===== config.mk =====
export PLATFORM = ihp-sg13g2
export DESIGN_NAME = traffic_light_monitor
export DESIGN_NICKNAME = d
export VERILOG_FILES = /design/src/rtl/traffic_light_monitor_pkg.sv /design/src/rtl/traffic_light_monitor_timer.sv /design/src/rtl/traffic_light_monitor.sv
export SDC_FILE = /design/constraint.sdc
export NUM_CORES = 1
export LEC_CHECK = 0
export BUFFER_PORTS_ARGS = -buffer_cell sg13g2_buf_4
export CAP_MARGIN = 20
export CORE_MARGIN = 25
export CORE_UTILIZATION = 45
export CTS_CLUSTER_DIAMETER = 120
export DETAILED_ROUTE_END_ITERATION = 10
export PLACE_DENSITY = 0.71
export SLEW_MARGIN = 15
export SYNTH_ARGS = -nofsm -noshare
export SYNTH_HDL_FRONTEND = slang
export SYNTH_SLANG_ARGS = --single-unit

===== constraint.sdc =====
create_clock -name clk -period 1.3 [get_ports clk]
set_input_delay 0.13 -clock clk [delete_from_list [all_inputs] [get_ports clk]]
set_output_delay 0.13 -clock clk [all_outputs]
set_load 0.005 [all_outputs]

===== src/rtl/traffic_light_monitor_pkg.sv =====
// Shared types and helpers for the traffic light monitor: phase encoding,
// default phase durations and light-vector decode.
package traffic_light_pkg;

  typedef enum logic [1:0] {
    IDLE   = 2'd0,
    GREEN  = 2'd1,
    YELLOW = 2'd2,
    RED    = 2'd3
  } phase_e;

  localparam int unsigned DEF_GREEN_SECS  = 15;
  localparam int unsigned DEF_YELLOW_SECS = 3;
  localparam int unsigned DEF_RED_SECS    = 18;

  // Light vector is {red, yellow, green}; anything not one-hot decodes to IDLE.
  function automatic phase_e decode_lights(input logic [2:0] lights);
    case (lights)
      3'b001:  return GREEN;
      3'b010:  return YELLOW;
      3'b100:  return RED;
      default: return IDLE;
    endcase
  endfunction

  // Successor in the legal rotation; IDLE may be left towards any phase.
  function automatic phase_e next_legal(input phase_e p);
    case (p)
      GREEN:   return YELLOW;
      YELLOW:  return RED;
      RED:     return GREEN;
      default: return IDLE;
    endcase
  endfunction

endpackage


===== src/rtl/traffic_light_monitor_timer.sv =====
// Per-phase seconds counter: saturating tick count, reload on phase change,
// and long/short duration compares against the selected phase's expectation.
module light_phase_timer
  import traffic_light_pkg::*;
#(
  parameter int unsigned pGREEN_SECS  = DEF_GREEN_SECS,
  parameter int unsigned pYELLOW_SECS = DEF_YELLOW_SECS,
  parameter int unsigned pRED_SECS    = DEF_RED_SECS,
  parameter int unsigned pTOL         = 0,
  parameter int unsigned pSECS_WIDTH  = 5
) (
  input  logic                   clk,
  input  logic                   rst_n,
  input  logic                   en,
  input  logic                   cnt_en,
  input  logic                   load,
  input  logic                   sec_tick,
  input  phase_e                 sel_phase,
  output logic [pSECS_WIDTH-1:0] elapsed,
  output logic                   long_err,
  output logic                   short_err
);

  logic [pSECS_WIDTH-1:0] elapsed_inc;
  logic [31:0]            exp_secs;
  logic [31:0]            hi_lim;
  logic [31:0]            lo_lim;

  always_comb begin
    exp_secs = '0;
    case (sel_phase)
      GREEN:   exp_secs = 32'(pGREEN_SECS);
      YELLOW:  exp_secs = 32'(pYELLOW_SECS);
      RED:     exp_secs = 32'(pRED_SECS);
      default: exp_secs = '0;
    endcase
    hi_lim = exp_secs + 32'(pTOL);
    lo_lim = (exp_secs > 32'(pTOL)) ? exp_secs - 32'(pTOL) : '0;
  end

  assign elapsed_inc = (&elapsed) ? elapsed : elapsed + 1'b1;

  // Long check looks at the value about to be stored so the flag lands with it.
  assign long_err  = sec_tick && (32'(elapsed_inc) > hi_lim);
  assign short_err = 32'(elapsed) < lo_lim;

  always_ff @(posedge clk or negedge rst_n) begin
    if (!rst_n) begin
      elapsed <= '0;
    end else if (en) begin
      if (load) begin
        elapsed <= {{(pSECS_WIDTH-1){1'b0}}, sec_tick};
      end else if (cnt_en && sec_tick) begin
        elapsed <= elapsed_inc;
      end
    end
  end

endmodule


===== src/rtl/traffic_light_monitor.sv =====
// Traffic light monitor: rebuilds phase/elapsed from observed lights and flags
// pattern, order and duration errors. Optional cycle counter: LIGHT_MON_CYCLE_CNT_EN.
module traffic_light_monitor
  import traffic_light_pkg::*;
#(
  parameter int unsigned pGREEN_SECS  = DEF_GREEN_SECS,
  parameter int unsigned pYELLOW_SECS = DEF_YELLOW_SECS,
  parameter int unsigned pRED_SECS    = DEF_RED_SECS,
  parameter int unsigned pTOL         = 0,
  parameter int unsigned pSECS_WIDTH  = $clog2(pRED_SECS + pTOL + 2)
) (
  input  logic                   clk,
  input  logic                   rst_n,
  input  logic                   en,
  input  logic                   sec_tick,
  input  logic                   green_light,
  input  logic                   yellow_light,
  input  logic                   red_light,
  input  logic                   clr_err,
  output logic [1:0]             phase,
  output logic [pSECS_WIDTH-1:0] elapsed,
  output logic                   phase_done,
  output logic [1:0]             last_phase,
  output logic [pSECS_WIDTH-1:0] last_secs,
  output logic                   err_onehot,
  output logic                   err_seq,
  output logic                   err_duration,
  output logic [15:0]            cycle_count
);

  phase_e                 phase_q, phase_d, obs_phase;
  logic                   partial_q, partial_d;
  logic                   done_d;
  logic [1:0]             last_phase_d;
  logic [pSECS_WIDTH-1:0] last_secs_d;
  logic                   legal, trans, seq_ok, check_dur;
  logic                   onehot_ev, seq_ev, dur_ev;
  logic                   long_err, short_err;

  assign phase = phase_q;

  light_phase_timer #(
    .pGREEN_SECS (pGREEN_SECS),
    .pYELLOW_SECS(pYELLOW_SECS),
    .pRED_SECS   (pRED_SECS),
    .pTOL        (pTOL),
    .pSECS_WIDTH (pSECS_WIDTH)
  ) u_timer (
    .clk      (clk),
    .rst_n    (rst_n),
    .en       (en),
    .cnt_en   (legal && !trans),
    .load     (trans),
    .sec_tick (sec_tick),
    .sel_phase(phase_q),
    .elapsed  (elapsed),
    .long_err (long_err),
    .short_err(short_err)
  );

  always_comb begin
    obs_phase    = decode_lights({red_light, yellow_light, green_light});
    legal        = (obs_phase != IDLE);
    trans        = legal && (obs_phase != phase_q);
    seq_ok       = (phase_q == IDLE) || (obs_phase == next_legal(phase_q));
    check_dur    = !partial_q && (phase_q != IDLE);

    phase_d      = phase_q;
    done_d       = 1'b0;
    last_phase_d = last_phase;
    last_secs_d  = last_secs;
    partial_d    = partial_q;

    onehot_ev    = !legal;
    seq_ev       = trans && !seq_ok;
    dur_ev       = check_dur && (trans ? short_err : (legal && long_err));

    if (trans) begin
      phase_d = obs_phase;
      if (phase_q != IDLE) begin
        done_d       = 1'b1;
        last_phase_d = phase_q;
        last_secs_d  = elapsed;
        partial_d    = 1'b0;
      end
    end
  end

  always_ff @(posedge clk or negedge rst_n) begin
    if (!rst_n) begin
      phase_q      <= IDLE;
      partial_q    <= 1'b1;
      phase_done   <= 1'b0;
      last_phase   <= '0;
      last_secs    <= '0;
      err_onehot   <= 1'b0;
      err_seq      <= 1'b0;
      err_duration <= 1'b0;
    end else if (en) begin
      phase_q      <= phase_d;
      partial_q    <= partial_d;
      phase_done   <= done_d;
      last_phase   <= last_phase_d;
      last_secs    <= last_secs_d;
      err_onehot   <= onehot_ev | (err_onehot & ~clr_err);
      err_seq      <= seq_ev | (err_seq & ~clr_err);
      err_duration <= dur_ev | (err_duration & ~clr_err);
    end
  end

`ifdef LIGHT_MON_CYCLE_CNT_EN
  // prog tracks how much of G->Y->R has been seen in legal order (0/1/2).
  logic [1:0]  prog_q, prog_d;
  logic [15:0] cnt_q, cnt_d;

  always_comb begin
    prog_d = prog_q;
    cnt_d  = cnt_q;
    if (trans) begin
      if (seq_ev || phase_q == IDLE) begin
        prog_d = 2'd0;
      end else if (obs_phase == YELLOW) begin
        prog_d = 2'd1;
      end else if (obs_phase == RED) begin
        prog_d = (prog_q == 2'd1) ? 2'd2 : 2'd0;
      end else begin
        if (prog_q == 2'd2) cnt_d = cnt_q + 16'd1;
        prog_d = 2'd0;
      end
    end
  end

  always_ff @(posedge clk or negedge rst_n) begin
    if (!rst_n) begin
      prog_q <= 2'd0;
      cnt_q  <= '0;
    end else if (en) begin
      prog_q <= prog_d;
      cnt_q  <= cnt_d;
    end
  end

  assign cycle_count = cnt_q;
`else
  assign cycle_count = '0;
`endif

endmodule


# Yosys cells after proc, flatten, opt, wreduce, memory -nomap -nowiden
# Cells that the tools add are included.
[totals]
reg_bits = 19
latchBits = 0
ram_bits = 0
romBits = 0
in_bits = 8
out_inout_bits = 34
elab_cells = 59
mem_count = 0
[op_classes]
n_addsub = 1
multipliers = 0
n_div = 0
n_lt_le_gt_ge = 3
eq_ne = 8
shift = 0
n_mux = 10
bitwise = 7
n_reduce_logical = 21
[ops]
columns = ["cell", "count"]
rows = [
  ["less-than comparator 5 x 32 -> 1 bit", 1],
  ["two-way mux 5 bit", 4],
  ["case mux 5 bit (3 select lines)", 1],
  ["case mux 2 bit (3 select lines)", 2],
  ["logical AND 1 bit", 8],
  ["nonzero test 2 bit", 3],
  ["adder 5 x 1 -> 5 bit (second input constant)", 1],
  ["> comparator 5 x 1 -> 1 bit (second input constant)", 1],
  ["> comparator 5 bit", 1],
  ["AND reduction 5 bit", 1],
  ["== test 2 bit (second input constant)", 2],
  ["zero test 1 bit", 4],
  ["AND reduction 2 bit", 2],
  ["bitwise AND 1 bit", 3],
  ["== test 3 x 1 -> 1 bit (second input constant)", 1],
  ["== test 3 x 2 -> 1 bit (second input constant)", 1],
  ["== test 3 bit (second input constant)", 1],
  ["two-way mux 1 bit", 3],
  ["OR 1 bit", 3],
  ["AND reduction 3 bit", 1],
  ["== test 2 x 1 -> 1 bit (second input constant)", 1],
  ["== test 2 bit", 1],
  ["zero test 2 bit", 1],
  ["!= test 2 bit", 1],
  ["other kinds (2)", 2],
]

# Longest topological paths before layout
# Gate-level depths: netlist of the first run.
[depth]
word_depth = 9
mapped_depth = 8
ltp_nobuf = 6

# Hierarchy
# From an unflattened synthesis of the first run, not the netlist that was laid out.
[unflattened]
hier_cells = 152
hier_area_um2 = 2300.4
[by_module_without_submodules]
columns = ["module", "instances", "cells_each", "area_each_um2", "seq_area_each_um2"]
rows = [
  ["traffic_light_monitor", 1, 110, 1698.1, 685.8],
  ["light_phase_timer", 1, 42, 602.3, 244.9],
]

# Worst setup path before layout of the first run
# OpenSTA, ideal clock, no wires.
[synth_timing]
path_type = "register to register"
from = "reg u_timer.elapsed[0]"
to = "reg err_duration"
setup_ns = 0.127
arrival_ns = 0.964
required_time_ns = 1.173
slack_ns = 0.209
path_stages_with_launch = 8
path_buffers = 1
period_less_slack_ns = 1.091
cell_sequence = "dfrbpq_1 > buf_8 > nand3_1 > mux2_1 > o21ai_1 > a22oi_1 > mux2_1 > o21ai_1"
[synth_between]
elab_chain_cells = 8
elab_cells_between_ends = 10
classes_between = "1 x add/sub; 2 x order compare; 2 x mux; 1 x bitwise; 4 x reduce/logical"
[synth_rtl]
columns = ["element", "line", "source"]
rows = [
  ["start, declared", "traffic_light_monitor_timer.sv:19", "output logic [pSECS_WIDTH-1:0] elapsed,"],
  ["start signal, assigned", "traffic_light_monitor_timer.sv:52", "elapsed <= {{(pSECS_WIDTH-1){1'b0}}, sec_tick};"],
  ["start signal, assigned", "traffic_light_monitor_timer.sv:54", "elapsed <= elapsed_inc;"],
  ["adder 5 x 1 -> 5 bit / AND reduction 5 bit (equally long branches)", "traffic_light_monitor_timer.sv:41", "assign elapsed_inc = (&elapsed) ? elapsed : elapsed + 1'b1;"],
  ["two-way mux 5 bit", "traffic_light_monitor_timer.sv:41", ""],
  ["> comparator 5 bit", "traffic_light_monitor_timer.sv:44", "assign long_err = sec_tick && (32'(elapsed_inc) > hi_lim);"],
  ["logical AND 1 bit", "traffic_light_monitor_timer.sv:44", ""],
  ["logical AND 1 bit", "traffic_light_monitor.sv:76", "dur_ev = check_dur && (trans ? short_err : (legal && long_err));"],
  ["two-way mux 1 bit (*)", "traffic_light_monitor.sv:76", ""],
  ["logical AND 1 bit (*)", "traffic_light_monitor.sv:76", ""],
  ["OR 1 bit (*)", "traffic_light_monitor.sv:107", "err_duration <= dur_ev | (err_duration & ~clr_err);"],
  ["end signal, assigned", "traffic_light_monitor.sv:107", ""],
  ["end, declared", "traffic_light_monitor.sv:27", "output logic err_duration,"],
]
# Every way passes the cells marked *; elsewhere a longest branch is shown, timed or not.
# A chain may end at the register's enable or synchronous reset.

# Worst setup path in the final report of the first run
[layout_timing]
from = "reg phase_q[1], in the netlist phase[1]"
to = "reg u_timer.elapsed[2]"
[layout_between]
elab_chain_cells = 7
elab_cells_between_ends = 8
classes_between = "1 x eq/ne; 1 x mux; 6 x reduce/logical"
[layout_rtl]
columns = ["element", "line", "source"]
rows = [
  ["start, declared", "traffic_light_monitor.sv:31", "phase_e phase_q, phase_d, obs_phase;"],
  ["start signal, assigned", "traffic_light_monitor.sv:100", "phase_q <= phase_d;"],
  ["!= test 2 bit (*)", "traffic_light_monitor.sv:64", "trans = legal && (obs_phase != phase_q);"],
  ["logical AND 1 bit (*)", "traffic_light_monitor.sv:64", ""],
  ["zero test 1 bit", "traffic_light_monitor.sv:52", ".cnt_en (legal && !trans),"],
  ["logical AND 1 bit", "traffic_light_monitor.sv:52", ""],
  ["logical AND 1 bit", "traffic_light_monitor_timer.sv:53", "end else if (cnt_en && sec_tick) begin"],
  ["nonzero test 2 bit (no line)", "--", ""],
  ["AND reduction 2 bit (no line)", "--", ""],
]
# Marked as above.

==> flow_metrics.env, run 1 <==
export IMPL_max_cap_violations=0
export IMPL_grt_first_pass_wirelength_um=7210
export IMPL_vias=1062
export IMPL_hold_path_class="in -> reg"
export IMPL_max_vdd_ir_drop_uv=3130
export IMPL_metal3_length_um=2030
export IMPL_antenna_found_initial=0
export IMPL_grt_max_degree=9
export IMPL_critical_path_class="reg -> reg"
export IMPL_power_density_nw_per_um2=655
export IMPL_place_hpwl_um=3840
export IMPL_final_cells=183
export IMPL_die_area_um2=14500
export IMPL_ant_nets=0
export IMPL_seq_area_um2=934
export IMPL_syn_to_final_growth_pct=16.1
export IMPL_dpl_cell_area_um2=2510
export IMPL_cp_end_kind="flop"
export IMPL_multi_input_area_um2=949
export IMPL_slew_viol_final=0
export IMPL_initial_utilization_pct=47.2
export IMPL_avgSynthCellArea_um2=15.1
export IMPL_drc=0
export IMPL_drive_gt1_share_pct=20.2
export IMPL_gr_total_overflow=0
export IMPL_worstPathRequired_ps=1350
export IMPL_layout_commonest_cell="buf_4"
export IMPL_hold_viol=0
export IMPL_max_slew_margin_pct=90.7
export IMPL_ys_seq_elements=19
export IMPL_n_antenna_cell=0
export IMPL_via_per_inst=5.80
export IMPL_track_usage_pct=4.65
export IMPL_cts_setup_buffers=0
export IMPL_arrival_ps=1250
export IMPL_die_h_um=121
export IMPL_die_w_um=121
export IMPL_dp_cells=177
export IMPL_finish_instance_area_um2=2600
export IMPL_cts_max_level=2
export IMPL_setup_viol=0
export IMPL_cts_sinks=19
export IMPL_drtIter0Drc=94
export IMPL_rows=18
export IMPL_insertion_delay_ps=190
export IMPL_tns_ps=0
export IMPL_top_level_ports=42
export IMPL_finalCritPeriodShare_pct=91.7
export IMPL_nets=192
export IMPL_numCtsBuffers=5
export IMPL_wl_um=4610
export IMPL_globalplace_congestion=0.534
export IMPL_synth_area_um2=2240
export IMPL_wl_metal4_um=103
export IMPL_utilization_pct=54.8
export IMPL_rsz0062_at_grt="no"
export IMPL_first_pass_iters=4
export IMPL_clk_pin_slew_ps=40
export IMPL_fin_skew_ps=8.15
export IMPL_cts_tree="done"
export IMPL_syn_inst=148
export IMPL_ys_warn_count=1
export IMPL_hp_start="en"
export IMPL_max_freq_mhz=838
export IMPL_fillers=272
export IMPL_period_minus_slack_ps=1190
export IMPL_tap_cells=0
export IMPL_r2r_start="phase[1]"
export IMPL_drv_fanout=0
export IMPL_routedWlPerCell_um=25.2
export IMPL_clock_path_buffers=2
export IMPL_startpoint="phase[1]"
export IMPL_clockRootBuffer="buf_4"
export IMPL_crit_fanout=8
export IMPL_grt_pass1_vias=1066
export IMPL_synth_seq_area_share_pct=41.6
export IMPL_critPathLaunchType="flop"
export IMPL_layout_common_cells="buf_4 (30), dfrbpq_1 (17), tielo (16)"
export IMPL_wl_metal2_um=2480
export IMPL_p_leak_nw=148
export IMPL_fp_coreArea_um2=4740
export IMPL_io_buffers=25
export IMPL_synth_cell_type_count=26
export IMPL_worstMarginPinSlew_ps=232
export IMPL_status="finished, final reports clean"
state kept, by name, indices dropped and copies added (netlist names):
| signal | count |
|---|---|
| last_phase | 2 |
| err_duration | 1 |
| err_onehot | 1 |
| u_timer.elapsed | 5 |
| partial_q | 1 |
| phase | 2 |
| err_seq | 1 |
| last_secs | 5 |
| phase_done | 1 |
layout make-up:
type | count | area share (%)
multi-input cells | 93 | 36.5
flip-flops and latches | 19 | 36.0
repair buffers | 39 | 17.9
tie cells | 16 | 4.47
clock buffers | 5 | 2.80
inverters | 10 | 2.10
clock inverters | 1 | 0.210
what timing repair did:
item,4_1_cts,5_1_grt
setup endpoints to repair,0,3
hold buffers,0,0
hold endpoints to repair,0,0
gates resized for setup,0,3
worst max-delay path: stages, from the launching register on:
cell	delay, ps
dfrbpq_2	230
buf_1	110
nor2b_1	110
a22oi_1	70
o21ai_1	130
and3_2	210
nand3_1	100
a22oi_1	100
kinds of logic (layout without fill, tap and decap cells):
family                 Yosys count  after routing  synth area share, %
buffers and inverters           35             55                 15.7
AND/OR/NAND/NOR                 47             47                 18.6
AO/OA/AOI/OAI                   35             35                 14.9
multiplexers                    10             10                 8.27
flip-flops                      19             19                 41.6
XOR/XNOR                         1              1                0.649
other                            1             16                0.324
cell usage after synthesis, drive strengths merged:
cell type / n / share of area (%)
nor2b: 8 / 3.4
nand2b: 4 / 1.6
nand3b: 2 / 1.1
nand4: 2 / 0.97
dfrbpq: 19 / 42
nor3: 2 / 0.81
and2: 2 / 0.81
buf: 25 / 13
inv: 10 / 2.4
a22oi: 7 / 3.4
a21o: 1 / 0.57
nor2: 4 / 1.3
and3: 1 / 0.57
tielo: 1 / 0.32
xnor2: 1 / 0.65
o21ai: 12 / 4.9
a21oi: 15 / 6.1
mux2: 10 / 8.3
nand2: 14 / 4.7
nand3: 8 / 3.2
per-stage QoR:
| stage | setup slack [ps] | hold slack (ps) | power (mW) |
|---|---|---|---|
| after detailed placement | 62.0 | 281 | 1.43 |
| final | 107 | 121 | 1.70 |
| after floorplan | 209 | 227 | 1.27 |
| after global placement | 105 | 277 | 1.42 |
| after global routing | 2.63 | 117 | 1.80 |
| after CTS | 58.7 | 121 | 1.71 |
final timing paths:
path / end / depth (start not counted) / slack (ps)
hold / removal: phase_done / 2 / 120
setup reg to reg: u_timer.elapsed[2] / 7 / 110
max in group asynchronous: u_timer.elapsed[1] / 2 / 870
hold reg to reg: partial_q / 1 / 290
setup / recovery: u_timer.elapsed[2] / 7 / 110
min in group asynchronous: phase[1] / 1 / 130
metal layers:
layer | global-route usage [%] | share of wire, %
Metal5 | 0 | 0
Metal4 | 0.132 | 2.2
Metal3 | 7.04 | 44
Metal2 | 12.1 | 54
power by group:
part | internal, mW | switching [mW]
logic | 0.237 | 0.198
registers | 0.935 | 0.0513
clock network | 0.144 | 0.135
total | 1.32 | 0.385
Note: power is estimated with default switching activity, not from simulation.
==> run 2, diff against run 1 <==
--- a/config.mk
+++ b/config.mk
@@ -5,13 +5,14 @@
 export SDC_FILE = /design/constraint.sdc
 export NUM_CORES = 1
 export LEC_CHECK = 0
+export ABC_AREA = 1
 export BUFFER_PORTS_ARGS = -buffer_cell sg13g2_buf_4
 export CAP_MARGIN = 20
 export CORE_MARGIN = 25
 export CORE_UTILIZATION = 45
 export CTS_CLUSTER_DIAMETER = 120
 export DETAILED_ROUTE_END_ITERATION = 10
-export PLACE_DENSITY = 0.71
+export PLACE_DENSITY = 0.72
 export SLEW_MARGIN = 15
 export SYNTH_ARGS = -nofsm -noshare
 export SYNTH_HDL_FRONTEND = slang
==> run 2 against run 1 <==
Net effect: synthesized cell count fell by 0.68%; clock skew rose by 3.5 ps; largest cell class is now flip-flops and latches; register-to-register slack improved by 20 ps; via count fell by 7.4%; area after synthesis fell by 9.7%; first-iteration DRC count fell by 32%; critical path type unchanged; non-clock buffer count fell by 4; highest routed layer unchanged; worst hold slack improved by 24 ps; sequential cell count did not move; critical path depth rose by 5.
==> flow_metrics.env, run 2 <==
export IMPL_clock_path_buffers=2
export IMPL_r2r_slack_ps=130
export IMPL_setup_viol=0
export IMPL_period_minus_slack_ps=1170
export IMPL_fin_hold_ws_ps=145
export IMPL_largestRegisters="last_secs x5, u_timer.elapsed x5"
export IMPL_avgSynthCellArea_um2=13.7
export IMPL_final_cells=186
export IMPL_max_slew_margin_pct=91.7
export IMPL_crit_fanout=3
export IMPL_die_h_um=117
export IMPL_syn_to_final_growth_pct=23.5
export IMPL_layout_commonest_cell="buf_4"
export IMPL_critPathLaunchType="flop"
export IMPL_gr_total_overflow=0
export IMPL_synth_seq_area_share_pct=46.1
export IMPL_clk_pin_slew_ps=60
export IMPL_cp_end_kind="flop"
export IMPL_grt_first_pass_wirelength_um=6420
export IMPL_fp_coreArea_um2=4260
export IMPL_fillers=233
export IMPL_p_leak_nw=126
export IMPL_top_level_ports=42
export IMPL_cts_sinks=19
export IMPL_vias=983
export IMPL_slew_viol_final=0
export IMPL_grt_max_degree=9
export IMPL_max_freq_mhz=856
export IMPL_synth_top_cells_by_count="nand2_1 (22), dfrbpq_1 (19), buf_1 (16), o21ai_1 (16), inv_1 (15)"
export IMPL_cts_hold_buf=0
export IMPL_critical_path_class="reg -> reg"
export IMPL_insertion_delay_ps=190
export IMPL_ys_seq_elements=19
export IMPL_tap_cells=0
export IMPL_io_buffers=25
export IMPL_hold_viol=0
export IMPL_wl_um=4150
export IMPL_max_vdd_ir_drop_uv=3700
export IMPL_power_density_nw_per_um2=841
export IMPL_synth_area_um2=2020
export IMPL_cts_max_level=2
export IMPL_drc=0
export IMPL_r2r_cells=12
export IMPL_status="finished, final reports clean"
export IMPL_max_cap_violations=0
export IMPL_netlist_top_cells_area="dfrbpq_1 (46%), nand2_1 (7.9%), o21ai_1 (7.2%)"
export IMPL_first_pass_iters=4
export IMPL_synth_top_area_share_pct=46.1
export IMPL_drtIter0Drc=64
export IMPL_cts_tree="done"
export IMPL_initial_utilization_pct=47.4
export IMPL_arrival_ps=1230
export IMPL_wl_metal4_um=84
export IMPL_ant_nets=0
export IMPL_rows=17
export IMPL_synth_main_ff_cell="dfrbpq_1"
export IMPL_wl_metal2_um=2130
export IMPL_antenna_found_initial=0
export IMPL_n_antenna_cell=0
export IMPL_hold_path_class="in -> async"
export IMPL_rsz0062_at_grt="no"
export IMPL_drv_fanout=0
export IMPL_finalCritPeriodShare_pct=89.9
export IMPL_via_per_inst=5.28
export IMPL_layout_common_cells="buf_4 (25), nand2_1 (22), dfrbpq_1 (19)"
export IMPL_fin_skew_ps=11.6
export IMPL_drive_gt1_share_pct=26.3
export IMPL_timing_final_ws_setup_ps=132
export IMPL_r2r_start="u_timer.elapsed[0]"
export IMPL_pre_cts_ws_ps=59.1
export IMPL_rr_endpoint="err_duration"
export IMPL_globalplace_congestion=0.528
export IMPL_worstPathRequired_ps=1370
export IMPL_die_w_um=117
export IMPL_routedWlPerCell_um=22.3
export IMPL_nets=195
export IMPL_dp_cells=178
export IMPL_yosysMostFrequentCell="nand2_1"
export IMPL_synth_cell_type_count=21
export IMPL_die_area_um2=13700
export IMPL_synth_top_area_cell="dfrbpq_1"
export IMPL_clockRootBuffer="buf_2"
export IMPL_syn_inst=147
export IMPL_track_usage_pct=4.24
export IMPL_grt_pass1_vias=1014
export IMPL_worstMarginPinSlew_ps=207
export IMPL_utilization_pct=58.6
export IMPL_ys_warn_count=1
export IMPL_metal3_length_um=1940
export IMPL_tns_ps=0
export IMPL_numCtsBuffers=5
export IMPL_place_hpwl_um=3510
export IMPL_top_layer_used="Metal4"
run 2: metrics by stage:
stage | power, mW | instance area [um^2]
2_1_floorplan | 1.55 | 2130
4_1_cts | 2.12 | 2480
3_5_place_dp | 1.93 | 2430
6_report | 2.10 | 2490
3_3_place_gp | 1.91 | 2430
5_1_grt | 2.24 | 2490
run 2: metal layers:
layer   global-route usage [%]  vias to the layer above
Metal5                       0                        -
Metal4                       0                        0
Metal3                    6.92                       23
Metal2                    10.4                      426
Metal1                       -                      534
run 2: report_power, final:
group / total, mW / internal (mW) / switching [mW]
logic: 0.733 / 0.391 / 0.342
registers: 1.17 / 1.06 / 0.104
clock network: 0.197 / 0.0787 / 0.118
total: 2.10 / 1.53 / 0.564
run 2: how the worst max path moves through the flow:
stage                            start           end  slack, ps  depth (start not counted)
floorplan                 yellow_light  last_secs[1]        210                         12
global placement          yellow_light  last_secs[4]        120                         13
detailed placement        yellow_light  last_secs[4]         60                         13
CTS                 u_timer.elapsed[0]  err_duration         90                         12
global route        u_timer.elapsed[0]  err_duration         20                         12
finish              u_timer.elapsed[0]  err_duration        130                         12
run 2: critical path: stages (launching register included):
cell and delay (ps):
dfrbpq_1 210, nand2_1 120, nor2b_2 90, nand3_1 140, nand2_1 80, nor2b_1 40
nor2b_1 60, nor2_1 40, nand2_1 40, nand2_1 60, nand2_1 40, nand3_1 90
nand2_1 40
run 2: what timing repair did:
item / CTS / global route
endpoints found under the setup margin: 0 / 1
setup buffers: 0 / 2
gates resized for setup: 0 / 1
run 2: kinds of logic after synthesis:
logic type,synth area share [%]
buf+inv,13.1
xor+xnor,1.44
simple gates,24.5
flops,46.1
other cells,0.359
compound gates,14.5
run 2: final cells by class:
| cell class | count | area, um^2 | share of cell area (%) |
|---|---|---|---|
| clock inverters | 1 | 5.44 | 0.218 |
| flip-flops and latches | 19 | 931 | 37.3 |
| multi-input cells | 90 | 820 | 32.9 |
| clock buffers | 5 | 45.4 | 1.82 |
| inverters | 20 | 125 | 5.02 |
| tie cells | 16 | 116 | 4.65 |
| repair buffers | 35 | 452 | 18.1 |
==> run 3, diff against run 2 <==
--- a/config.mk
+++ b/config.mk
@@ -13,6 +13,7 @@
 export CTS_CLUSTER_DIAMETER = 120
 export DETAILED_ROUTE_END_ITERATION = 10
 export PLACE_DENSITY = 0.72
+export RECOVER_POWER = 25
 export SLEW_MARGIN = 15
 export SYNTH_ARGS = -nofsm -noshare
 export SYNTH_HDL_FRONTEND = slang
==> run 3 against run 2 <==
Net effect: clock power hardly changed; setup slack hardly changed; combinational power about the same; count of clock-buffer cells in the layout unchanged; sequential cell count unchanged.
==> flow_metrics.env, run 3 (synthesis gave the netlist of run 2 again) <==
export IMPL_top_level_ports=42
export IMPL_drive_gt1_share_pct=25.8
export IMPL_worstPathRequired_ps=1370
export IMPL_grt_max_degree=9
export IMPL_wl_metal2_um=2120
export IMPL_die_area_um2=13700
export IMPL_max_slew_margin_pct=91.7
export IMPL_p_leak_nw=126
export IMPL_tns_ps=0
export IMPL_power_density_nw_per_um2=843
export IMPL_grt_pass1_vias=1014
export IMPL_initial_utilization_pct=47.4
export IMPL_power_switching_mw=0.564
export IMPL_critical_path_class="reg -> reg"
export IMPL_pwr_share_comb_pct=34.9
export IMPL_slew_viol_final=0
export IMPL_status="finished, final reports clean"
export IMPL_p_int_mw=1.53
export IMPL_pwr_share_clk_pct=9.4
export IMPL_hold_viol=0
export IMPL_clockRootBuffer="buf_2"
export IMPL_vias=986
export IMPL_multi_input_area_um2=820
export IMPL_via_per_inst=5.30
export IMPL_netSwitchingFraction_pct=26.9
export IMPL_track_usage_pct=4.24
export IMPL_die_h_um=117
export IMPL_io_buffers=25
export IMPL_grt_first_pass_wirelength_um=6420
export IMPL_wl_um=4150
export IMPL_period_minus_slack_ps=1170
export IMPL_max_vdd_ir_drop_uv=3700
export IMPL_fillers=234
export IMPL_fin_skew_ps=11.6
export IMPL_metal3_length_um=1940
export IMPL_fp_coreArea_um2=4260
export IMPL_n_antenna_cell=0
export IMPL_cts_sinks=19
export IMPL_hold_path_class="in -> reg"
export IMPL_routedWlPerCell_um=22.3
export IMPL_layout_commonest_cell="buf_4"
export IMPL_finalPower_mw=2.10
export IMPL_p_seq_share_pct=55.7
export IMPL_setup_viol=0
export IMPL_cts_max_level=2
export IMPL_crit_fanout=3
export IMPL_layout_common_cells="buf_4 (24), nand2_1 (22), dfrbpq_1 (19)"
export IMPL_critPathLaunchType="flop"
export IMPL_arrival_ps=1230
export IMPL_globalplace_congestion=0.528
export IMPL_seq_area_um2=931
export IMPL_clock_path_buffers=2
export IMPL_largestRegisters="last_secs x5, u_timer.elapsed x5"
export IMPL_min_path_cells=3
export IMPL_cts_tree="done"
export IMPL_drtIter0Drc=64
export IMPL_nets=195
export IMPL_place_hpwl_um=3510
export IMPL_rsz0062_at_grt="no"
export IMPL_r2r_cells=12
export IMPL_insertion_delay_ps=190
export IMPL_cp_end_kind="flop"
export IMPL_max_freq_mhz=856
export IMPL_max_cap_violations=0
export IMPL_wl_metal4_um=84
export IMPL_finalCritPeriodShare_pct=89.9
export IMPL_numCtsBuffers=5
export IMPL_clk_pin_slew_ps=60
export IMPL_first_pass_iters=4
export IMPL_die_w_um=117
export IMPL_gr_total_overflow=0
export IMPL_drv_fanout=0
export IMPL_utilization_pct=58.4
export IMPL_tap_cells=0
export IMPL_cts_hold_buf=0
export IMPL_ant_nets=0
export IMPL_rows=17
export IMPL_antenna_found_initial=0
export IMPL_worstMarginPinSlew_ps=207
export IMPL_drc=0
export IMPL_syn_to_final_growth_pct=23.2
[run 3: cell types whose count changed in the layout (fill, tap and decap cells not counted)]
| cell | delta |
|---|---|
| buf_1 | +1 |
| buf_4 | -1 |
[run 3: routing by layer]
metal   vias to the layer above  track usage, %  part of all wire [%]
Metal1                      534               -                     -
Metal2                      429            10.4                    51
Metal3                       23            6.92                    47
Metal4                        0               0                   2.0
Metal5                        -               0                     0
[run 3: area by class of cell]
class | count | share of cell area (%)
sequential | 19 | 37.4
multi-input combinational | 90 | 33.0
timing repair buffer | 35 | 17.9
inverter | 20 | 5.03
tie | 16 | 4.67
clock buffer | 5 | 1.82
clock inverter | 1 | 0.219
[run 3: per-stage QoR]
step,hold WS (ps),worst slack (ps),instances,instance area (um^2)
after floorplan,227,206,162,2130
after global placement,274,117,178,2430
after detailed placement,277,59.1,178,2430
after CTS,139,93.1,184,2480
after global routing,196,16.3,186,2490
final,194,132,186,2490
[run 3: power groups by stage]
stage	Combinational [mW]	Clock (mW)	Sequential, mW
final	0.732	0.197	1.17
after global routing	0.830	0.222	1.19
after CTS	0.746	0.203	1.17
after detailed placement	0.743	0	1.18
after global placement	0.735	0	1.18
after floorplan	0.379	0	1.17
[run 3: timing repair]
| action | in CTS | in global routing |
|---|---|---|
| endpoints found under the setup margin | 0 | 1 |
| gates resized for setup | 0 | 1 |
| setup buffers | 0 | 2 |
[run 3: path summary, 6_finish.rpt]
| check | start | to | slack, ps |
|---|---|---|---|
| max | u_timer.elapsed[0] | err_duration | 130 |
| min | en | err_onehot | 190 |
| max reg2reg | u_timer.elapsed[0] | err_duration | 130 |
| min reg2reg | partial_q | partial_q | 290 |
| max in group asynchronous | rst_n | phase[1] | 790 |
| min in group asynchronous | rst_n | last_secs[1] | 230 |
[run 3: critical path, stage by stage (launching register included)]
cell and delay, ps:
dfrbpq_1 210, nand2_1 120, nor2b_2 90, nand3_1 140
nand2_1 80, nor2b_1 40, nor2b_1 60, nor2_1 40
nand2_1 40, nand2_1 60, nand2_1 40, nand3_1 90
nand2_1 40
